==> src/rtl/ram_scan_reader_pkg.sv <==
// ram_scan_reader_pkg
// Shared sizes and the scan FSM state encoding for ram_scan_reader and its
// dwell timer. No ports; import with "import ram_scan_reader_pkg::*;".
package ram_scan_reader_pkg;

    localparam int ADDR_W    = 5;
    localparam int DATA_W    = 8;
    localparam int RAM_DEPTH = 32;

    // Highest RAM address; expiry here either ends or wraps the scan.
    localparam logic [ADDR_W-1:0] LAST_ADDR = ADDR_W'(RAM_DEPTH - 1);

    typedef enum logic [2:0] {
        IDLE,
        ISSUE,
        WAIT,
        CAPTURE,
        DWELL,
        DONE
    } state_e;

endpackage

==> src/rtl/scan_dwell_timer.sv <==
// scan_dwell_timer
// Down-counter that sets how long each captured word stays on display.
// Ports:
//   clk, reset    : clock, synchronous active-high reset (count cleared to 0)
//   load          : load load_value (takes priority over counting)
//   load_value    : reload value, normally DWELL_CYCLES-1
//   hold          : freeze the count; expiry then comes only from force_expire
//   force_expire  : forced expiry, honoured only while hold is high
//   expired       : combinational expiry indication
module scan_dwell_timer #(
    parameter int WIDTH = 26
) (
    input  logic             clk,
    input  logic             reset,
    input  logic             load,
    input  logic [WIDTH-1:0] load_value,
    input  logic             hold,
    input  logic             force_expire,
    output logic             expired
);

    logic [WIDTH-1:0] count_q;
    logic [WIDTH-1:0] count_d;

    // While held the count is frozen, so natural expiry is masked and only
    // the forced path can end the dwell.
    assign expired = hold ? force_expire : (count_q == '0);

    always_comb begin
        // NOTE: assign a default before any branch so no path leaves count_d
        // unassigned, which would otherwise infer a latch.
        count_d = count_q;
        if (load) begin
            count_d = load_value;
        end else if (!hold && count_q != '0) begin
            count_d = count_q - 1'b1;
        end
    end

    // NOTE: sequential state uses non-blocking assignments so every flop
    // samples its input from before the edge, independent of statement order.
    always_ff @(posedge clk) begin
        if (reset) begin
            count_q <= '0;
        end else begin
            count_q <= count_d;
        end
    end

endmodule

==> src/rtl/ram_scan_reader.sv <==
// ram_scan_reader
// Walks a 32x8 RAM from address 0 to 31. Each word is read, captured and
// held for DWELL_CYCLES cycles for display. pause freezes the dwell, and
// step advances one address while paused. LOOP=1 wraps to address 0
// instead of stopping in DONE.
// Optional feature: define SCAN_CHECKSUM_EN to add the checksum output, the
// mod-256 sum of words captured since the last start or wrap.
// Ports:
//   CLOCK_50, reset : clock, synchronous active-high reset
//   start           : pulse; begins a scan from IDLE or DONE
//   pause, step     : dwell freeze level / single-advance pulse
//   ram_q           : RAM read data, one cycle after ram_addr
//   ram_addr        : RAM read address (always the address counter)
//   ram_wren        : RAM write enable, tied to 0
//   cur_addr        : address of the displayed word
//   cur_data        : displayed word
//   data_valid      : cur_addr/cur_data hold a captured word
//   busy, done      : scan active / scan finished
//   checksum        : (SCAN_CHECKSUM_EN only) running sum of captured words
module ram_scan_reader
    import ram_scan_reader_pkg::*;
#(
    parameter int DWELL_CYCLES = 50000000,
    parameter int LOOP         = 0
) (
    input  logic              CLOCK_50,
    input  logic              reset,
    input  logic              start,
    input  logic              pause,
    input  logic              step,
    input  logic [DATA_W-1:0] ram_q,
    output logic [ADDR_W-1:0] ram_addr,
    output logic              ram_wren,
    output logic [ADDR_W-1:0] cur_addr,
    output logic [DATA_W-1:0] cur_data,
    output logic              data_valid,
    output logic              busy,
`ifdef SCAN_CHECKSUM_EN
    output logic [DATA_W-1:0] checksum,
`endif
    output logic              done
);

    localparam int TIMER_W = (DWELL_CYCLES > 1) ? $clog2(DWELL_CYCLES) : 1;
    localparam logic [TIMER_W-1:0] DWELL_LOAD = TIMER_W'(DWELL_CYCLES - 1);

    state_e            state_q,      state_d;
    logic [ADDR_W-1:0] counter_q,    counter_d;
    logic [ADDR_W-1:0] cur_addr_q,   cur_addr_d;
    logic [DATA_W-1:0] cur_data_q,   cur_data_d;
    logic              data_valid_q, data_valid_d;
    logic              busy_q,       busy_d;
    logic              done_q,       done_d;
`ifdef SCAN_CHECKSUM_EN
    logic [DATA_W-1:0] checksum_q,   checksum_d;
`endif

    logic timer_load;
    logic timer_hold;
    logic timer_force;
    logic timer_expired;

    // Outside DWELL the timer is held with no force, so it can never expire
    // there; pause/step therefore cannot disturb an in-flight read.
    assign timer_hold  = pause || (state_q != DWELL);
    assign timer_force = pause && step && (state_q == DWELL);

    scan_dwell_timer #(
        .WIDTH (TIMER_W)
    ) u_dwell_timer (
        .clk          (CLOCK_50),
        .reset        (reset),
        .load         (timer_load),
        .load_value   (DWELL_LOAD),
        .hold         (timer_hold),
        .force_expire (timer_force),
        .expired      (timer_expired)
    );

    always_comb begin
        state_d      = state_q;
        counter_d    = counter_q;
        cur_addr_d   = cur_addr_q;
        cur_data_d   = cur_data_q;
        data_valid_d = data_valid_q;
        timer_load   = 1'b0;
`ifdef SCAN_CHECKSUM_EN
        checksum_d   = checksum_q;
`endif

        unique case (state_q)
            IDLE, DONE: begin
                if (start) begin
                    state_d    = ISSUE;
                    counter_d  = '0;
`ifdef SCAN_CHECKSUM_EN
                    checksum_d = '0;
`endif
                end
            end
            ISSUE: state_d = WAIT;
            WAIT:  state_d = CAPTURE;
            CAPTURE: begin
                cur_data_d   = ram_q;
                cur_addr_d   = counter_q;
                data_valid_d = 1'b1;
                timer_load   = 1'b1;
`ifdef SCAN_CHECKSUM_EN
                checksum_d   = checksum_q + ram_q;
`endif
                state_d      = DWELL;
            end
            DWELL: begin
                if (timer_expired) begin
                    if (counter_q != LAST_ADDR) begin
                        counter_d = counter_q + 1'b1;
                        state_d   = ISSUE;
                    end else if (LOOP != 0) begin
                        counter_d  = '0;
`ifdef SCAN_CHECKSUM_EN
                        checksum_d = '0;
`endif
                        state_d    = ISSUE;
                    end else begin
                        state_d = DONE;
                    end
                end
            end
            default: state_d = IDLE;
        endcase

        // Status flags are registered from the next state so they line up
        // with the state register.
        busy_d = (state_d != IDLE) && (state_d != DONE);
        done_d = (state_d == DONE);
    end

    always_ff @(posedge CLOCK_50) begin
        if (reset) begin
            state_q      <= IDLE;
            counter_q    <= '0;
            cur_addr_q   <= '0;
            cur_data_q   <= '0;
            data_valid_q <= 1'b0;
            busy_q       <= 1'b0;
            done_q       <= 1'b0;
`ifdef SCAN_CHECKSUM_EN
            checksum_q   <= '0;
`endif
        end else begin
            state_q      <= state_d;
            counter_q    <= counter_d;
            cur_addr_q   <= cur_addr_d;
            cur_data_q   <= cur_data_d;
            data_valid_q <= data_valid_d;
            busy_q       <= busy_d;
            done_q       <= done_d;
`ifdef SCAN_CHECKSUM_EN
            checksum_q   <= checksum_d;
`endif
        end
    end

    assign ram_addr   = counter_q;
    assign ram_wren   = 1'b0;
    assign cur_addr   = cur_addr_q;
    assign cur_data   = cur_data_q;
    assign data_valid = data_valid_q;
    assign busy       = busy_q;
    assign done       = done_q;
`ifdef SCAN_CHECKSUM_EN
    assign checksum   = checksum_q;
`endif

endmodule

==> config.mk <==
export PLATFORM = asap7
export DESIGN_NAME = ram_scan_reader
export DESIGN_NICKNAME = d
export VERILOG_FILES = /design/src/rtl/ram_scan_reader_pkg.sv /design/src/rtl/scan_dwell_timer.sv /design/src/rtl/ram_scan_reader.sv
export SDC_FILE = /design/constraint.sdc
export NUM_CORES = 1
export LEC_CHECK = 0
export BUFFER_PORTS_ARGS = -buffer_cell BUFx2_ASAP7_75t_R
export CAP_MARGIN = 30
export CORE_ASPECT_RATIO = 1.75
export CORE_MARGIN = 1.5
export CORE_UTILIZATION = 60
export CORNER = WC
export DETAILED_ROUTE_END_ITERATION = 7
export PLACE_DENSITY = 0.83
export SYNTH_ARGS = -nofsm -noshare
export SYNTH_HDL_FRONTEND = slang
export SYNTH_SLANG_ARGS = --single-unit
==> constraint.sdc <==
# times in ps, capacitances in fF
create_clock -name CLOCK_50 -period 1140 [get_ports CLOCK_50]
set_input_delay 114 -clock CLOCK_50 [delete_from_list [all_inputs] [get_ports CLOCK_50]]
set_output_delay 114 -clock CLOCK_50 [all_outputs]
set_load 1 [all_outputs]
==> results.json <==
{
  "status": "finished, final reports clean",
  "worst_slew_pin_slew_ps": 200,
  "crit_top_cell": "AND4x1",
  "io_buffers": 33,
  "grt_start_max_net_pins": 41,
  "period_needed_ps": 487,
  "synthTopCellsByCount": "50 x DFFHQNx1, 29 x INVx1, 27 x OA21x2",
  "grt_pass1_vias": 2294,
  "yosysWarnings": 1,
  "timing.final.crit_share_pct": 42.7,
  "setup_viol": 0,
  "synth_top_area_share_pct": 39.2,
  "fmax_ghz": 2.05,
  "syn_nets": 290,
  "hold_buffers": 0,
  "crit_path_start_kind": "register",
  "rsz0062_at_grt": "false",
  "peakVddDrop_mv": 0.585,
  "die_h_um": 13.4,
  "fin_tns_setup_ps": 0,
  "cts.sinks": 50,
  "gr-total-overflow": 0,
  "htree_levels": 2,
  "drtAntennaViolNets": 0,
  "grt_usage_pct": 6.26,
  "clk_latency_ps": 87,
  "remaining_drc_errors": 0,
  "root_buffer": "BUFx2",
  "crit_required_ps": 1209,
  "critical_path_class": "reg -> reg",
  "wl_per_cell_um": 1.61,
  "cpMaxStageDelayCell": "DFFHQNx1",
  "finClkSkew_ps": 10.2,
  "synth_area_um2": 37.2,
  "finalWirelength_um": 586,
  "start_util_pct": 61.1,
  "area_delta_synth_final_pct": 8.19,
  "drv_slew": 0,
  "num_vias": 2318,
  "gp_congestion": 0.519,
  "synthMostInstantiatedCell": "DFFHQNx1",
  "cts_buffers": 5,
  "power.density_nw_per_um2": 2150,
  "yosysUniqueCellTypes": 34,
  "syn_inst": 277,
  "maxCapViolations": 0,
  "fp.dieArea_um2": 120,
  "ys_seq_elements": 50,
  "power_mw": 0.0867,
  "dp_hpwl_um": 436,
  "synth_top_area_cell": "DFFHQNx1",
  "cts_buffer_depth": 2,
  "vias_per_cell": 6.35,
  "syn_avg_cell_area_um2": 0.134,
  "rows": 38,
  "p_leak_nw": 572,
  "detailedRoute.firstPassIterationCount": 3,
  "antenna_cells": 0,
  "clkTransAtPathRegs_ps": 70,
  "layout.nets": 301,
  "synth.area.top_cells": "DFFHQNx1 39%, XNOR2x2 7.8%, OA21x2 7.4%, OA211x2 5.0%, BUFx2 4.9%",
  "hold_class": "in -> reg",
  "path_cells": "INVx1 > AND4x1 > AND4x1 > AND5x2 > XNOR2x1 > AND2x4",
  "tritoncts": "done",
  "drt_iter0_drc": 19,
  "yosysSeqAreaShare_pct": 39.2,
  "synthArstFlopShare_pct": 0,
  "synth_top_flop_cell": "DFFHQNx1",
  "cts_resized": 0,
  "die_w_um": 8.95,
  "postCtsSetupBuffers": 0,
  "core_area_um2": 60.9,
  "drive_gt1_share_pct": 48.4,
  "cp-end-kind": "register",
  "relSlewSlack_pct": 37.6,
  "worstPathMaxFanout": 9,
  "critPathMaxStageDelay_ps": 128,
  "final-hold-violation-count": 0,
  "crit_arrival_ps": 556,
  "ios": 35,
  "grt_pass1_wl_um": 983
}
[where the power goes]
part	internal (mW)	switching (mW)	total (mW)
combinational	0.00832	0.00717	0.0159
clock	0.0114	0.0130	0.0244
sequential	0.0442	0.00199	0.0463
total	0.0640	0.0221	0.0867
[cell families after synthesis]
logic type / synth area share [%]
AO/OA/AOI/OAI: 18.5
XOR/XNOR: 9.60
flip-flops: 39.2
AND/OR/NAND/NOR: 22.0
other: 0.118
buffers and inverters: 10.6
[critical path: cells and delay by family (launching register included)]
| family | cells | cell delay (ps) |
|---|---|---|
| flip-flops | 1 | 128 |
| XOR/XNOR | 1 | 35 |
| buffers and inverters | 1 | 45 |
| AND/OR/NAND/NOR | 4 | 258 |
[cells in the final DEF, fill, tap and decap left out, types with 4 or more instances in the layout]
cell type,synthesis,final
AND2x2,16,16
AND3x1,15,15
AND4x1,9,9
AND5x1,5,5
AO21x1,4,4
AOI21x1,6,6
BUFx2,25,41
DFFHQNx1,50,50
INVx1,29,29
NAND2x1,8,8
NOR2x1,5,5
OA211x2,16,16
OA21x2,27,27
OR2x2,9,9
OR3x1,5,5
XNOR2x2,18,18
[final timing paths]
check,from,to,slack (ps),depth (start not counted)
max reg2reg,state_q[2],u_dwell_timer.count_q[24],653,6
max,state_q[2],u_dwell_timer.count_q[24],653,6
min reg2reg,data_valid,data_valid,101,2
min,reset,u_dwell_timer.count_q[25],49,2
[registers in the layout, summed over array words and instances, names as in the netlist]
register	count
busy	1
state_q	3
u_dwell_timer.count_q	26
ram_addr	5
done	1
cur_addr	5
data_valid	1
cur_data	8
[per-stage QoR]
step	cells	hold slack, ps	area [um^2]	worst slack (ps)	util [%]
floorplan	277	102	37.2	704	-
global placement	357	102	39.3	675	64.5
detailed placement	357	102	39.3	667	64.5
CTS	365	45.8	40.3	651	66.1
global route	365	41.1	40.3	626	66.1
finish	365	48.8	40.3	653	66.1
[layer usage]
metal  share of wire [%]  wire length, um  track usage, %  vias up
M6                     0                0               0        0
M3                    54              318            14.0      104
M5                   4.6               27            2.53        0
M4                   7.0               41            2.50       27
M7                     0                0               0        -
M2                    34              198            11.3     1244
M1                     -                -               -      943
[area by class of cell]
type,count,area (um^2)
sequential,50,14.6
clock inverter,1,0.0729
tap,76,2.22
tie,1,0.0437
inverter,29,1.27
timing repair buffer,35,2.55
fill,329,20.7
clock buffer,7,0.875
multi-input combinational,166,18.7
Note: power is estimated with default switching activity, not from simulation.
